$ cat config.mk
export PLATFORM = ihp-sg13g2
export DESIGN_NAME = instruction_assembler
export DESIGN_NICKNAME = d
export VERILOG_FILES = /design/src/rtl/instruction_assembler_pkg.sv /design/src/rtl/instruction_assembler_byte_queue.sv /design/src/rtl/instruction_assembler.sv
export SDC_FILE = /design/constraint.sdc
export NUM_CORES = 1
export LEC_CHECK = 0
export ABC_AREA = 1
export BUFFER_PORTS_ARGS = -buffer_cell sg13g2_buf_2
export CORE_ASPECT_RATIO = 0.9
export CORE_UTILIZATION = 60
export CTS_BUF_LIST = sg13g2_buf_16
export DETAILED_ROUTE_END_ITERATION = 16
export PLACE_DENSITY_LB_ADDON = 0.08
export SLEW_MARGIN = 10
export SYNTH_ARGS = -nofsm -noshare
export SYNTH_HDL_FRONTEND = slang
export SYNTH_HIERARCHICAL = 1
export SYNTH_SLANG_ARGS = --single-unit
$ cat constraint.sdc
create_clock -name i_clk -period 4.7 [get_ports i_clk]
set_clock_uncertainty 0.15 [all_clocks]
set_input_delay 0.235 -clock i_clk [delete_from_list [all_inputs] [get_ports i_clk]]
set_output_delay 0.235 -clock i_clk [all_outputs]
set_load 0.03 [all_outputs]
$ cat src/rtl/instruction_assembler_pkg.sv
// Shared definitions for the MCS-51 instruction assembler.
// Provides the instruction-size enum, the opcode-length lookup function and a
// handful of named opcodes that show up in directed tests.
package instruction_assembler_pkg;

    typedef enum logic [1:0] {
        SIZE_1 = 2'd1,
        SIZE_2 = 2'd2,
        SIZE_3 = 2'd3
    } instr_size_e;

    localparam logic [7:0] OP_NOP       = 8'h00;
    localparam logic [7:0] OP_LJMP      = 8'h02;
    localparam logic [7:0] OP_ACALL     = 8'h11;
    localparam logic [7:0] OP_MOV_A_IMM = 8'h74;
    localparam logic [7:0] OP_MOV_DPTR  = 8'h90;
    localparam logic [7:0] OP_RESERVED  = 8'hA5;
    localparam logic [7:0] OP_CJNE_IMM  = 8'hB4;
    localparam logic [7:0] OP_MOV_A_DIR = 8'hE5;

    // Total instruction length in bytes, from the standard MCS-51 opcode map.
    function automatic instr_size_e opcode_size(input logic [7:0] opcode);
        instr_size_e size;
        size = SIZE_1;
        // AJMP/ACALL occupy every opcode with low nibble 1
        if (opcode[3:0] == 4'h1) begin
            size = SIZE_2;
        end else if (opcode inside {
                8'h05, 8'h15, 8'h24, 8'h25, 8'h34, 8'h35, 8'h40, 8'h42, 8'h44, 8'h45,
                8'h50, 8'h52, 8'h54, 8'h55, 8'h60, 8'h62, 8'h64, 8'h65, 8'h70, 8'h72,
                8'h74, 8'h76, 8'h77, [8'h78:8'h7F], 8'h80, 8'h82, 8'h86, 8'h87,
                [8'h88:8'h8F], 8'h92, 8'h94, 8'h95, 8'hA0, 8'hA2, 8'hA6, 8'hA7,
                [8'hA8:8'hAF], 8'hB0, 8'hB2, 8'hC0, 8'hC2, 8'hC5, 8'hD0, 8'hD2,
                [8'hD8:8'hDF], 8'hE5, 8'hF5}) begin
            size = SIZE_2;
        end
        if (opcode inside {8'h02, 8'h10, 8'h12, 8'h20, 8'h30, 8'h43, 8'h53, 8'h63,
                           8'h75, 8'h85, 8'h90, [8'hB4:8'hBF], 8'hD5}) begin
            size = SIZE_3;
        end
        return size;
    endfunction

endpackage

$ cat src/rtl/instruction_assembler_byte_queue.sv
// Circular byte queue between the fetch beat and the instruction slot.
// Ports:
//   i_clk     - core clock
//   i_clear   - synchronous empty (reset or redirect)
//   i_push    - write one beat; its lowest i_skip bytes are dropped
//   i_data    - fetch beat, byte k in bits [8k+7:8k]
//   i_skip    - number of leading beat bytes to drop
//   i_pop     - remove i_pop_n bytes from the head
//   i_pop_n   - 1..3 bytes to pop
//   o_peek0-2 - head byte and the two following bytes
//   o_count   - bytes currently held
module instruction_assembler_byte_queue #(
    parameter int unsigned FETCH_BYTES = 2,
    parameter int unsigned QUEUE_DEPTH = 8,
    parameter int unsigned SKIP_WIDTH  = 1
) (
    input  logic                           i_clk,
    input  logic                           i_clear,
    input  logic                           i_push,
    input  logic [8*FETCH_BYTES-1:0]       i_data,
    input  logic [SKIP_WIDTH-1:0]          i_skip,
    input  logic                           i_pop,
    input  logic [1:0]                     i_pop_n,
    output logic [7:0]                     o_peek0,
    output logic [7:0]                     o_peek1,
    output logic [7:0]                     o_peek2,
    output logic [$clog2(QUEUE_DEPTH):0]   o_count
);

    localparam int unsigned PtrW = $clog2(QUEUE_DEPTH);
    localparam int unsigned CntW = PtrW + 1;

    logic [7:0]      r_mem [QUEUE_DEPTH];
    logic [PtrW-1:0] r_rd_ptr;
    logic [PtrW-1:0] r_wr_ptr;
    logic [CntW-1:0] r_count;
    logic [CntW-1:0] w_wr_n;
    logic [CntW-1:0] w_pop_n;

    always_comb begin
        w_wr_n  = i_push ? (CntW'(FETCH_BYTES) - CntW'(i_skip)) : '0;
        w_pop_n = i_pop ? CntW'(i_pop_n) : '0;
    end

    always_ff @(posedge i_clk) begin
        if (i_clear) begin
            r_rd_ptr <= '0;
            r_wr_ptr <= '0;
            r_count  <= '0;
        end else begin
            if (i_push) begin
                // Surviving bytes are packed down so the first kept byte lands at wr_ptr
                for (int k = 0; k < FETCH_BYTES; k++) begin
                    if (k >= int'(i_skip)) begin
                        r_mem[r_wr_ptr + PtrW'(k) - PtrW'(i_skip)] <= i_data[8*k +: 8];
                    end
                end
                r_wr_ptr <= r_wr_ptr + PtrW'(w_wr_n);
            end
            if (i_pop) begin
                r_rd_ptr <= r_rd_ptr + PtrW'(i_pop_n);
            end
            r_count <= r_count + w_wr_n - w_pop_n;
        end
    end

    assign o_peek0 = r_mem[r_rd_ptr];
    assign o_peek1 = r_mem[r_rd_ptr + PtrW'(1)];
    assign o_peek2 = r_mem[r_rd_ptr + PtrW'(2)];
    assign o_count = r_count;

endmodule

$ cat src/rtl/instruction_assembler.sv
// MCS-51 instruction assembler: buffers code-memory fetch beats and presents
// whole instructions (opcode, operands, size, address) in a valid/ready slot.
// Ports:
//   i_clk, i_reset    - clock, synchronous active-high reset
//   i_fetch_*         - fetch beat input; o_fetch_ready when a full beat fits
//   i_flush, i_flush_pc - redirect to a new (possibly unaligned) address
//   o_instr_*         - output slot; i_instr_ready consumes it
//   o_queue_count     - bytes buffered behind the slot
module instruction_assembler
    import instruction_assembler_pkg::*;
#(
    parameter int unsigned FETCH_BYTES = 2,
    parameter int unsigned QUEUE_DEPTH = 8,
    parameter int unsigned ADDR_WIDTH  = 16
) (
    input  logic                         i_clk,
    input  logic                         i_reset,
    input  logic [8*FETCH_BYTES-1:0]     i_fetch_data,
    input  logic                         i_fetch_valid,
    output logic                         o_fetch_ready,
    input  logic                         i_flush,
    input  logic [ADDR_WIDTH-1:0]        i_flush_pc,
    output logic                         o_instr_valid,
    input  logic                         i_instr_ready,
    output logic [7:0]                   o_instr_opcode,
    output logic [7:0]                   o_instr_operand1,
    output logic [7:0]                   o_instr_operand2,
    output logic [1:0]                   o_instr_size,
    output logic [ADDR_WIDTH-1:0]        o_instr_pc,
    output logic [$clog2(QUEUE_DEPTH):0] o_queue_count
);

    localparam int unsigned CntW  = $clog2(QUEUE_DEPTH) + 1;
    localparam int unsigned SkipW = (FETCH_BYTES > 1) ? $clog2(FETCH_BYTES) : 1;

    logic [CntW-1:0]       w_count;
    logic [7:0]            w_peek0;
    logic [7:0]            w_peek1;
    logic [7:0]            w_peek2;
    instr_size_e           w_head_size;
    logic                  w_clear;
    logic                  w_push;
    logic                  w_load;

    logic [SkipW-1:0]      r_align_skip;
    logic [ADDR_WIDTH-1:0] r_pc;
    logic                  r_valid;
    logic [7:0]            r_opcode;
    logic [7:0]            r_operand1;
    logic [7:0]            r_operand2;
    logic [1:0]            r_size;
    logic [ADDR_WIDTH-1:0] r_instr_pc;

    assign w_head_size   = opcode_size(w_peek0);
    assign o_fetch_ready = (CntW'(QUEUE_DEPTH) - w_count) >= CntW'(FETCH_BYTES);
    assign w_clear       = i_reset | i_flush;
    assign w_push        = i_fetch_valid & o_fetch_ready & ~w_clear;
    // Head size is at least 1, so an empty queue never loads
    assign w_load        = ~w_clear & (~r_valid | i_instr_ready)
                         & (w_count >= CntW'(w_head_size));

    instruction_assembler_byte_queue #(
        .FETCH_BYTES (FETCH_BYTES),
        .QUEUE_DEPTH (QUEUE_DEPTH),
        .SKIP_WIDTH  (SkipW)
    ) u_byte_queue (
        .i_clk   (i_clk),
        .i_clear (w_clear),
        .i_push  (w_push),
        .i_data  (i_fetch_data),
        .i_skip  (r_align_skip),
        .i_pop   (w_load),
        .i_pop_n (w_head_size),
        .o_peek0 (w_peek0),
        .o_peek1 (w_peek1),
        .o_peek2 (w_peek2),
        .o_count (w_count)
    );

    always_ff @(posedge i_clk) begin
        if (i_reset) begin
            r_pc         <= '0;
            r_align_skip <= '0;
            r_valid      <= 1'b0;
            r_opcode     <= '0;
            r_operand1   <= '0;
            r_operand2   <= '0;
            r_size       <= '0;
            r_instr_pc   <= '0;
        end else if (i_flush) begin
            r_pc         <= i_flush_pc;
            // Bytes of the first beat below the target address are not code
            r_align_skip <= SkipW'(i_flush_pc & ADDR_WIDTH'(FETCH_BYTES - 1));
            r_valid      <= 1'b0;
        end else begin
            if (w_push) begin
                r_align_skip <= '0;
            end
            if (w_load) begin
                r_valid    <= 1'b1;
                r_opcode   <= w_peek0;
                r_operand1 <= (w_head_size >= SIZE_2) ? w_peek1 : 8'h00;
                r_operand2 <= (w_head_size == SIZE_3) ? w_peek2 : 8'h00;
                r_size     <= w_head_size;
                r_instr_pc <= r_pc;
                r_pc       <= r_pc + ADDR_WIDTH'(w_head_size);
            end else if (i_instr_ready) begin
                // Consumed with nothing complete behind it
                r_valid <= 1'b0;
            end
        end
    end

    assign o_instr_valid    = r_valid;
    assign o_instr_opcode   = r_opcode;
    assign o_instr_operand1 = r_operand1;
    assign o_instr_operand2 = r_operand2;
    assign o_instr_size     = r_size;
    assign o_instr_pc       = r_instr_pc;
    assign o_queue_count    = w_count;

endmodule

==> out/metrics.cfg, run 1 <==
[placement]
hpwl_mm=30.2
port-buffer-count=84
gp_congestion=0.546

[outcome]
violations=max-fanout violations
status=finished, violations left

[critical_path]
critPathRequiredTime_ns=4.71
crit_fanout=8
crit_arrival_ns=3.87
crit_family=buffers and inverters
path_class=reg2reg
startpoint_type=register
end_kind=register
cpMostUsedCell=buf_1
crit_slowest_cell=dfrbpq_1
cp.buffers_inverters=12
cp_num_cells=28
r2r_cells=28
slowest_delay_ns=0.23

[die]
io_pins=85
dieWidth_um=206
die_area_mm2=0.0390
die_y_um=189
std_cell_rows=40
core_area_mm2=0.0258
tap_cells=0
initial_utilization_pct=61.2

[cts]
clk_pin_slew_ns=0.02
root_buffer=buf_16
htreeDepth=5
clkLatencyLatePin_ns=0.29
clk_path_buf_depth=3
numCtsBuffers=49
clock_sinks=137
postCtsSetupBuffers=0
cts_tree=done

[sta]
tns_ns=0
min_period_ns=3.86
slew_headroom_pct=85.3
drv_fanout=1
finalCritPeriodShare_pct=82.0
fmax_mhz=259
worst_slew_pin_slew_ns=0.369
setup_viol=0
rsz0062_at_grt=no
hold_viol=0
final-max-slew-violation-count=0

[power]
powerDensity_mw_per_mm2=285
p_leak_nw=514
worst_ir_drop_vdd_v=0.0154
power_w=0.00563

[drt]
drt-total-wl_mm=39.9
drt_iter0_drc=843
routed_via_density=6.22
drtAntennaViolNets=0
post_drt_wl_per_cell_um=26.6
first_pass_iters=5
route.vias.total=9336
drc=0

[synth]
synth.top_cell.area_share_pct=42.4
yosys.area.top_type=dfrbpq_1
synth_area_leaders=dfrbpq_1 42%, a21oi_1 10%, o21ai_1 9.3%
ys_types=31
synthCells=1204
synth-seq-cells=137
syn_avg_cell_area_um2=13.1
yosysSeqAreaShare_pct=42.4
syn_area_mm2=0.0158
yosys_warnings=4

[cells_and_area]
final_layout_size_suffix_gt1_share_pct=11.9
final_common_cell=nand2_1
n_antenna_cell=0
num-nets-final=1530
areaGrowthSynthToFinish_pct=24.9
mostFrequentLayoutCells=185 x nand2_1, 176 x a21oi_1, 163 x o21ai_1, 137 x dfrbpq_1, 137 x tiehi

[global_routing]
antenna_found_initial=0
grt_pass1_vias=8854
grt.overflow.total=0
grt_pass1_wl_mm=60.4
grt_max_degree=17
track_usage_pct=13.5

[hold_path]
holdPathStages=4
hp-class=in2reg

[flow_run]
cap_violations=0

-- worst paths after layout --
path | from | endpoint | slack [ns]
max | register | o_instr_opcode[1] | 0.84
min | i_instr_ready | o_instr_valid | 0.03
max reg2reg | register | o_instr_opcode[1] | 0.84
min reg2reg | o_instr_pc[5] | o_instr_pc[5] | 0.15
-- where the power goes --
part	switching (W)	internal [W]
combinational	0.00104	0.000492
sequential	0.000141	0.00193
clock	0.000522	0.00151
total	0.00170	0.00393
-- metrics by stage --
stage / utilization, % / area [um^2] / hold slack, ns / worst slack (ns) / cells
floorplan: - / 16800 / 0.131 / 1.31 / 1339
global placement: 67.5 / 17400 / 0.126 / 1.16 / 1439
detailed placement: 67.5 / 17400 / 0.130 / 0.973 / 1439
CTS: 76.4 / 19700 / 0.00676 / 0.896 / 1499
global route: 76.5 / 19800 / 0.00269 / 0.482 / 1500
finish: 76.5 / 19800 / 0.0290 / 0.844 / 1500
-- metal layers --
layer   part of all wire (%)  routed length [um]  track usage, %  vias to the layer above
Metal1                     -                   -               -                     4606
Metal2                    47               18600            32.2                     4252
Metal3                    46               18300            22.1                      469
Metal4                   7.4                2950           0.596                        9
Metal5                  0.17                  68               0                        -
-- kinds of logic after synthesis --
logic type / after synthesis / share of synthesized area, %
DFF: 137 / 42.4
xor gates and xnor gates: 9 / 0.826
buffers and inverters: 222 / 10.3
other: 2 / 0.0918
and+or+nand+nor: 420 / 21.6
AOI/OAI and AO/OA: 414 / 24.8
-- area by class of cell --
cell class / instances / area, um^2
clock inverter: 9 / 49.0
sequential: 137 / 6710
multi-input combinational: 843 / 7470
tie: 137 / 994
inverter: 138 / 778
fill: 1176 / 6080
timing repair buffer: 187 / 1540
clock buffer: 49 / 2220
-- flip-flops by register name, indices dropped and copies added, names as in the netlist, 2 cells and up, named ones only --
signal and flops:
o_instr_pc 16, u_byte_queue/r_wr_ptr 3, o_instr_operand1 8, u_byte_queue/r_mem 64
u_byte_queue/r_rd_ptr 3, u_byte_queue/o_count 4, o_instr_size 2, o_instr_operand2 8
r_pc 16, o_instr_opcode 8
-- what timing repair did --
item                                   CTS  global route
gates resized for setup                  0             0
endpoints found under the hold margin    3             1
setup endpoints to repair                0             0
hold buffers                             2             1
-- tightest hold or removal path, delay by kind of cell --
family	cells	cell delay [ns]
AO/OA/AOI/OAI	1	0.06
AND/OR/NAND/NOR	1	0.05
buffers and inverters	2	0.08
-- Yosys cell counts --
| master | number |
|---|---|
| nand2_1 | 185 |
| a21oi_1 | 176 |
| o21ai_1 | 163 |
| dfrbpq_1 | 137 |
| inv_1 | 127 |
| nor2_1 | 99 |
| a22oi_1 | 67 |
| nand3_1 | 62 |
| buf_1 | 53 |
| nor3_1 | 15 |
| buf_2 | 14 |
| nor2_2 | 12 |
| nand2_2 | 11 |
| buf_8 | 10 |
| nand2b_1 | 10 |
| nor2b_1 | 10 |
| inv_2 | 9 |
| buf_4 | 7 |
| xnor2_1 | 6 |
| a221oi_1 | 5 |
| nor3_2 | 5 |
| a21oi_2 | 3 |
| nand3b_1 | 3 |
| xor2_1 | 3 |
| and3_1 | 2 |
| inv_4 | 2 |
| nand2b_2 | 2 |
| nand4_1 | 2 |
| tiehi | 2 |
| nor2b_2 | 1 |
| or4_1 | 1 |
(Power assumes the default switching activity.)
==> run 2, diff against run 1 <==
--- a/config.mk
+++ b/config.mk
@@ -5,10 +5,10 @@
 export SDC_FILE = /design/constraint.sdc
 export NUM_CORES = 1
 export LEC_CHECK = 0
-export ABC_AREA = 1
+export ABC_AREA = 0
 export BUFFER_PORTS_ARGS = -buffer_cell sg13g2_buf_2
 export CORE_ASPECT_RATIO = 0.9
-export CORE_UTILIZATION = 60
+export CORE_UTILIZATION = 55
 export CTS_BUF_LIST = sg13g2_buf_16
 export DETAILED_ROUTE_END_ITERATION = 16
 export PLACE_DENSITY_LB_ADDON = 0.08
==> constraint.sdc (replaced) <==
create_clock -name i_clk -period 3.4 [get_ports i_clk]
set_clock_uncertainty 0.15 [all_clocks]
set_input_delay 0.17 -clock i_clk [delete_from_list [all_inputs] [get_ports i_clk]]
set_output_delay 0.17 -clock i_clk [all_outputs]
set_load 0.03 [all_outputs]
==> out/metrics.cfg, run 2 <==
[outcome]
status=finished, violations left  ; unchanged
violations=max-fanout violations  ; unchanged

[synth]
synth.most_common_cell=mux2_1  ; was nand2_1
syn_avg_cell_area_um2=19.3  ; was 13.1 um^2
yosys.area.top_type=dfrbpq_1  ; unchanged
synthCells=845  ; was 1204
synth-seq-cells=137  ; unchanged
synth.top_cell.area_share_pct=41.1  ; was 42.4%
ys.flop_type=dfrbpq_1  ; unchanged
synth_area_leaders=dfrbpq_1 41%, mux2_1 17%, mux4_1 11%  ; was dfrbpq_1 42%, a21oi_1 10%, o21ai_1 9.3%
yosys_warnings=4  ; unchanged
ys_types=48  ; was 31
yosysSeqAreaShare_pct=41.1  ; was 42.4%
syn_area_mm2=0.0163  ; was 0.0158 mm^2
synth_top_cells_by_count=156 x mux2_1, 137 x dfrbpq_1, 93 x nand2_1  ; was 185 x nand2_1, 176 x a21oi_1, 163 x o21ai_1

[sta]
drv_fanout=1  ; unchanged
tns_ns=0  ; unchanged
fin_ws_ns=0.266  ; was 0.844 ns
min_period_ns=3.13  ; was 3.86 ns
hold_viol=0  ; unchanged
final-max-slew-violation-count=0  ; unchanged
worst_slew_pin_slew_ns=0.800  ; was 0.369 ns
rsz0062_at_grt=no  ; unchanged
slew_headroom_pct=68.1  ; was 85.3%
fmax_mhz=319  ; was 259 MHz
setup_viol=0  ; unchanged
finalCritPeriodShare_pct=92.2  ; was 82.0%

[critical_path]
rrSetupSlack_ns=0.27  ; was 0.84 ns
startpoint_type=register  ; unchanged
slowest_delay_ns=0.28  ; was 0.23 ns
r2r_cells=18  ; was 28
crit_arrival_ns=3.14  ; was 3.87 ns
r2r-end=o_instr_operand1[5]  ; was o_instr_opcode[1]
critPathRequiredTime_ns=3.41  ; was 4.71 ns
path_cells=buf_1 -> mux4_1 -> mux2_1 -> buf_1 -> nor2_1 -> nand3b_1 -> a221oi_1 -> nor3_2 -> nand4_1 -> nand2_2 -> nand2b_2 -> buf_1 -> buf_1 -> buf_1 -> buf_1 -> buf_1 -> nand2_1 -> a21oi_1
end_kind=register  ; unchanged
cpMostUsedCell=buf_1  ; unchanged
crit_fanout=8  ; unchanged
path_class=reg2reg  ; unchanged
crit_slowest_cell=dfrbpq_2  ; was dfrbpq_1

[drt]
drc=0  ; unchanged
drt_iter0_drc=322  ; was 843
post_drt_wl_per_cell_um=29.2  ; was 26.6 um
first_pass_iters=5  ; unchanged
drt-total-wl_mm=33.1  ; was 39.9 mm
drtAntennaViolNets=0  ; unchanged
routed_via_density=6.10  ; was 6.22
route.vias.total=6924  ; was 9336

[hold_path]
hp-class=in2reg  ; unchanged
min_from=i_flush  ; was i_instr_ready
holdPathStages=3  ; was 4
holdPathEnd=r_pc[0]  ; was o_instr_valid

[die]
die_area_mm2=0.0430  ; was 0.0390 mm^2
io_pins=85  ; unchanged
core_area_mm2=0.0288  ; was 0.0258 mm^2
dieWidth_um=217  ; was 206 um
initial_utilization_pct=56.7  ; was 61.2%
tap_cells=0  ; unchanged
die_y_um=199  ; was 189 um
std_cell_rows=42  ; was 40

[placement]
dp_slack_ns=0.190  ; was 0.973 ns
port-buffer-count=84  ; unchanged
gp_congestion=0.503  ; was 0.546
hpwl_mm=23.9  ; was 30.2 mm

[global_routing]
grt_max_degree=17  ; unchanged
track_usage_pct=10.3  ; was 13.5%
antenna_found_initial=0  ; unchanged
grt_pass1_vias=7334  ; was 8854
grt_pass1_wl_mm=51.1  ; was 60.4 mm
grt.overflow.total=0  ; unchanged

[cells_and_area]
final_common_cell=mux2_1  ; was nand2_1
fillers=1267  ; was 1176
mostFrequentLayoutCells=156 x mux2_1, 137 x tiehi, 136 x dfrbpq_1, 93 x nand2_1, 87 x buf_2  ; was 185 x nand2_1, 176 x a21oi_1, 163 x o21ai_1, 137 x dfrbpq_1, 137 x tiehi
areaGrowthSynthToFinish_pct=23.9  ; was 24.9%
num-nets-final=1165  ; was 1530
largest_register=u_byte_queue/r_mem  ; unchanged
seqCellArea_mm2=0.00671  ; about the same
largest_reg_flops=64  ; unchanged
multi_input_area_mm2=0.00843  ; was 0.00747 mm^2
final_layout_size_suffix_gt1_share_pct=15.2  ; was 11.9%
n_antenna_cell=0  ; unchanged

[power]
pwr-share-seq_pct=40.3  ; was 36.7%
p_leak_nw=690  ; was 514 nW
p_comb_share_pct=12.3  ; was 27.2%
p_int_w=0.00475  ; was 0.00393 W
p_clk_share_pct=47.3  ; was 36.1%
powerDensity_mw_per_mm2=294  ; was 285 mW/mm^2
worst_ir_drop_vdd_v=0.00603  ; was 0.0154 V
power_switching_w=0.00120  ; was 0.00170 W
p_sw_share_pct=20.1  ; was 30.2%

[cts]
clkLatencyLatePin_ns=0.29  ; about the same
clock_sinks=137  ; unchanged
clk_pin_slew_ns=0.02  ; about the same
postCtsSetupBuffers=0  ; unchanged
clk_path_buf_depth=3  ; unchanged
htreeDepth=5  ; unchanged
numCtsBuffers=49  ; unchanged
root_buffer=buf_16  ; unchanged
cts_tree=done  ; unchanged

[flow_run]
cap_violations=0  ; unchanged

==> run 2: changes by cell type in the layout (fill, tap and decap cells not counted), sizes merged, moves of 29 or more <==
cell | previous run | this run
buf | 233 | 204
nand3 | 62 | 31
o21ai | 163 | 27
nand2 | 196 | 94
a22oi | 67 | 13
mux4 | 0 | 47
inv | 147 | 36
a21oi | 179 | 66
mux2 | 0 | 157
nor2 | 111 | 28
==> run 2: metal layers <==
layer | global-route usage, % | routed length, um | up-vias
Metal1 | - | - | 3625
Metal2 | 25.1 | 17200 | 3183
Metal3 | 17.1 | 15300 | 111
Metal4 | 0 | 646 | 5
Metal5 | 0 | 18 | -
==> run 2: repair_timing <==
item,in CTS,in global routing
gates resized for setup,0,2
hold buffers,24,0
setup endpoints to repair,0,10
hold endpoints to repair,35,0
==> run 2: final cells by class <==
class | instances | share of cell area (%)
multi-input combinational | 597 | 41.6
clock buffer | 49 | 11.0
inverter | 27 | 0.851
timing repair buffer | 179 | 8.27
clock inverter | 9 | 0.242
tie | 137 | 4.91
sequential | 137 | 33.1
==> run 2: critical path: cells and delay by family (launching register included) <==
family	cells	cell delay, ns
AOI/OAI and AO/OA	2	0.28
buffers and inverters	7	1.19
DFF	1	0.28
muxes	2	0.39
and+or+nand+nor	7	0.73
==> run 2: logic make-up after synthesis <==
| group | after synthesis | share of synthesized area (%) |
|---|---|---|
| simple gates | 257 | 14.4 |
| mux | 204 | 28.4 |
| flops | 137 | 41.1 |
| compound gates | 117 | 7.07 |
| buf+inv | 109 | 7.26 |
| xor+xnor | 19 | 1.69 |
| other cells | 2 | 0.0888 |
==> run 2: worst max path at each step <==
stage              from                      end  depth (start not counted)
3_5_place_dp   register      o_instr_operand1[4]                         17
2_1_floorplan  register  u_byte_queue/o_count[3]                         23
5_1_grt        register      o_instr_operand1[4]                         18
6_report       register      o_instr_operand1[5]                         18
4_1_cts        register      o_instr_operand1[5]                         17
3_3_place_gp   register        o_instr_opcode[5]                         18
==> run 2: power groups by stage <==
stage	logic (W)	registers [W]	clock network (W)
6_report	0.000733	0.00240	0.00282
2_1_floorplan	0.000578	0.00240	0
3_5_place_dp	0.000705	0.00241	0
4_1_cts	0.000727	0.00240	0.00283
3_3_place_gp	0.000700	0.00241	0
5_1_grt	0.000804	0.00241	0.00291
==> run 2: per-stage QoR <==
stage / area (um^2) / hold WS (ns) / instances / total power, W / utilization [%]
global route: 20300 / 0.0492 / 1135 / 0.00612 / 70.3
CTS: 20300 / 0.0312 / 1135 / 0.00595 / 70.3
global placement: 17600 / 0.136 / 1053 / 0.00311 / 61.1
floorplan: 17300 / 0.130 / 980 / 0.00298 / -
detailed placement: 17600 / 0.138 / 1053 / 0.00312 / 61.1
finish: 20300 / 0.0505 / 1135 / 0.00595 / 70.3
==> run 3, diff against run 2 <==
--- a/config.mk
+++ b/config.mk
@@ -8,7 +8,7 @@
 export ABC_AREA = 0
 export BUFFER_PORTS_ARGS = -buffer_cell sg13g2_buf_2
 export CORE_ASPECT_RATIO = 0.9
-export CORE_UTILIZATION = 55
+export CORE_UTILIZATION = 65
 export CTS_BUF_LIST = sg13g2_buf_16
 export DETAILED_ROUTE_END_ITERATION = 16
 export PLACE_DENSITY_LB_ADDON = 0.08
==> constraint.sdc (replaced) <==
create_clock -name i_clk -period 3.7 [get_ports i_clk]
set_clock_uncertainty 0.15 [all_clocks]
set_input_delay 0.185 -clock i_clk [delete_from_list [all_inputs] [get_ports i_clk]]
set_output_delay 0.185 -clock i_clk [all_outputs]
set_load 0.03 [all_outputs]
==> out/metrics.cfg, run 3 (synthesis results as in run 2) <==
[cells_and_area]
largest_register=u_byte_queue/r_mem  ; unchanged
areaGrowthSynthToFinish_pct=23.5  ; was 23.9%
n_antenna_cell=0  ; unchanged
final_layout_size_suffix_gt1_share_pct=15.5  ; was 15.2%
fin_util_pct=82.2  ; was 70.3%
final_common_cell=mux2_1  ; unchanged
num-nets-final=1158  ; was 1165
largest_reg_flops=64  ; unchanged
mostFrequentLayoutCells=156 x mux2_1, 137 x tiehi, 136 x dfrbpq_1, 93 x nand2_1, 87 x buf_2  ; unchanged

[cts]
clock_sinks=137  ; unchanged
clkLatencyLatePin_ns=0.29  ; about the same
root_buffer=buf_16  ; unchanged
clk_pin_slew_ns=0.02  ; about the same
clk_path_buf_depth=3  ; unchanged
cts_tree=done  ; unchanged
htreeDepth=5  ; unchanged
numCtsBuffers=49  ; unchanged

[hold_path]
min_from=i_fetch_data[9]  ; was i_flush
hp-class=in2reg  ; unchanged
holdPathEnd=u_byte_queue/r_mem[1][1]  ; was r_pc[0]
holdPathStages=2  ; was 3

[drt]
routed_via_density=6.47  ; was 6.10
first_pass_iters=4  ; was 5
post_drt_wl_per_cell_um=31.3  ; was 29.2 um
drt-total-wl_mm=35.3  ; was 33.1 mm
route.vias.total=7303  ; was 6924
drtAntennaViolNets=0  ; unchanged
drt_iter0_drc=426  ; was 322
drc=0  ; unchanged

[power]
worst_ir_drop_vdd_v=0.00493  ; was 0.00603 V
p_leak_nw=444  ; was 690 nW
powerDensity_mw_per_mm2=272  ; was 294 mW/mm^2

[critical_path]
slowest_delay_ns=0.38  ; was 0.28 ns
crit_slowest_cell=dlygate4sd3_1  ; was dfrbpq_2
crit_arrival_ns=3.48  ; was 3.14 ns
r2r_cells=18  ; unchanged
r2r-end=r_pc[15]  ; was o_instr_operand1[5]
end_kind=register  ; unchanged
path_cells=buf_4 -> mux4_1 -> mux2_1 -> xor2_1 -> a22oi_1 -> nor2b_1 -> nor3_2 -> a21oi_2 -> nand2_2 -> nand2b_2 -> inv_8 -> buf_1 -> buf_2 -> buf_1 -> buf_1 -> nand2_1 -> a21oi_1 -> dlygate4sd3_1  ; was buf_1 -> mux4_1 -> mux2_1 -> buf_1 -> nor2_1 -> nand3b_1 -> a221oi_1 -> nor3_2 -> nand4_1 -> nand2_2 -> nand2b_2 -> buf_1 -> buf_1 -> buf_1 -> buf_1 -> buf_1 -> nand2_1 -> a21oi_1
crit_family=buffers and inverters  ; unchanged
startpoint_type=register  ; unchanged
cpMostUsedCell=buf_1  ; unchanged
critPathRequiredTime_ns=3.72  ; was 3.41 ns
rrSetupSlack_ns=0.24  ; was 0.27 ns
path_class=reg2reg  ; unchanged
cp.buffers_inverters=7  ; unchanged
crit_fanout=8  ; unchanged

[global_routing]
grt_pass1_vias=7584  ; was 7334
use_metal2_pct=32.0  ; was 25.1%
metal3_usage_pct=20.1  ; was 17.1%
grtUsagemetal4_pct=0.122  ; was 0%
busiest_layer=Metal2  ; unchanged
grt_max_degree=17  ; unchanged
antenna_found_initial=0  ; unchanged
grt_pass1_wl_mm=54.2  ; was 51.1 mm
grt.overflow.total=0  ; unchanged
track_usage_pct=12.7  ; was 10.3%

[outcome]
violations=max-fanout violations  ; unchanged
status=finished, violations left  ; unchanged

[sta]
final-max-slew-violation-count=0  ; unchanged
worst_slew_pin_slew_ns=0.844  ; was 0.800 ns
min_period_ns=3.46  ; was 3.13 ns
tns_ns=0  ; unchanged
slew_headroom_pct=66.4  ; was 68.1%
fmax_mhz=289  ; was 319 MHz
finalCritPeriodShare_pct=93.6  ; was 92.2%
rsz0062_at_grt=no  ; unchanged
drv_fanout=1  ; unchanged
hold_viol=0  ; unchanged
setup_viol=0  ; unchanged

[die]
initial_utilization_pct=66.6  ; was 56.7%
io_pins=85  ; unchanged
tap_cells=0  ; unchanged
die_area_mm2=0.0375  ; was 0.0430 mm^2
die_y_um=185  ; was 199 um
core_area_mm2=0.0246  ; was 0.0288 mm^2
std_cell_rows=39  ; was 42
dieWidth_um=202  ; was 217 um

[placement]
gp_congestion=0.503  ; about the same
hpwl_mm=24.0  ; was 23.9 mm
port-buffer-count=84  ; unchanged

[flow_run]
cap_violations=0  ; unchanged

run 3: where the power goes:
part / switching, W / internal, W
combinational: 0.000374 / 0.000309
sequential: 0.0000792 / 0.00214
clock: 0.000666 / 0.00192
total: 0.00112 / 0.00437
run 3: through the flow:
step	power (W)	cells	area (um^2)	setup slack, ns	hold slack, ns
4_1_cts	0.00547	1126	20100	0.0926	0.000818
5_1_grt	0.00563	1128	20200	0.0448	0.000854
6_report	0.00549	1128	20200	0.238	0.0183
2_1_floorplan	0.00273	980	17300	0.452	0.134
3_5_place_dp	0.00287	1049	17600	0.333	0.137
3_3_place_gp	0.00286	1049	17600	0.543	0.132
run 3: timing repair:
| item | in CTS | in global routing |
|---|---|---|
| gates resized for setup | 0 | 6 |
| endpoints found under the hold margin | 23 | 1 |
| setup endpoints to repair | 0 | 1 |
| setup buffers | 0 | 1 |
| hold buffers | 19 | 1 |
run 3: how the worst max path moves through the flow:
| stage | depth (start not counted) | start | endpoint |
|---|---|---|---|
| global placement | 18 | register | o_instr_operand1[4] |
| CTS | 19 | register | r_pc[15] |
| detailed placement | 18 | register | o_instr_operand1[2] |
| finish | 18 | register | r_pc[15] |
| floorplan | 23 | register | u_byte_queue/o_count[3] |
| global route | 20 | register | r_pc[15] |
run 3: worst reg2reg max path, stage delays in order (launching register included):
cell,delay (ns)
dfrbpq_1,0.31
buf_4,0.22
mux4_1,0.26
mux2_1,0.23
xor2_1,0.14
a22oi_1,0.12
nor2b_1,0.13
nor3_2,0.22
a21oi_2,0.15
nand2_2,0.08
nand2b_2,0.15
inv_8,0.05
buf_1,0.14
buf_2,0.16
buf_1,0.14
buf_1,0.14
nand2_1,0.09
a21oi_1,0.09
dlygate4sd3_1,0.38
run 3: layout make-up:
| type | instances | area, um^2 |
|---|---|---|
| clock buffer | 49 | 2220 |
| inverter | 27 | 172 |
| sequential | 137 | 6710 |
| clock inverter | 9 | 49.0 |
| tie | 137 | 994 |
| multi-input combinational | 597 | 8430 |
| timing repair buffer | 172 | 1600 |
| fill | 855 | 4370 |
run 3: routing by layer:
metal / vias up / wire length [um] / part of all wire (%)
Metal4: 2 / 1110 / 3.1
Metal2: 3482 / 18300 / 52
Metal1: 3609 / - / -
Metal5: - / 6 / 0.017
Metal3: 210 / 15900 / 45
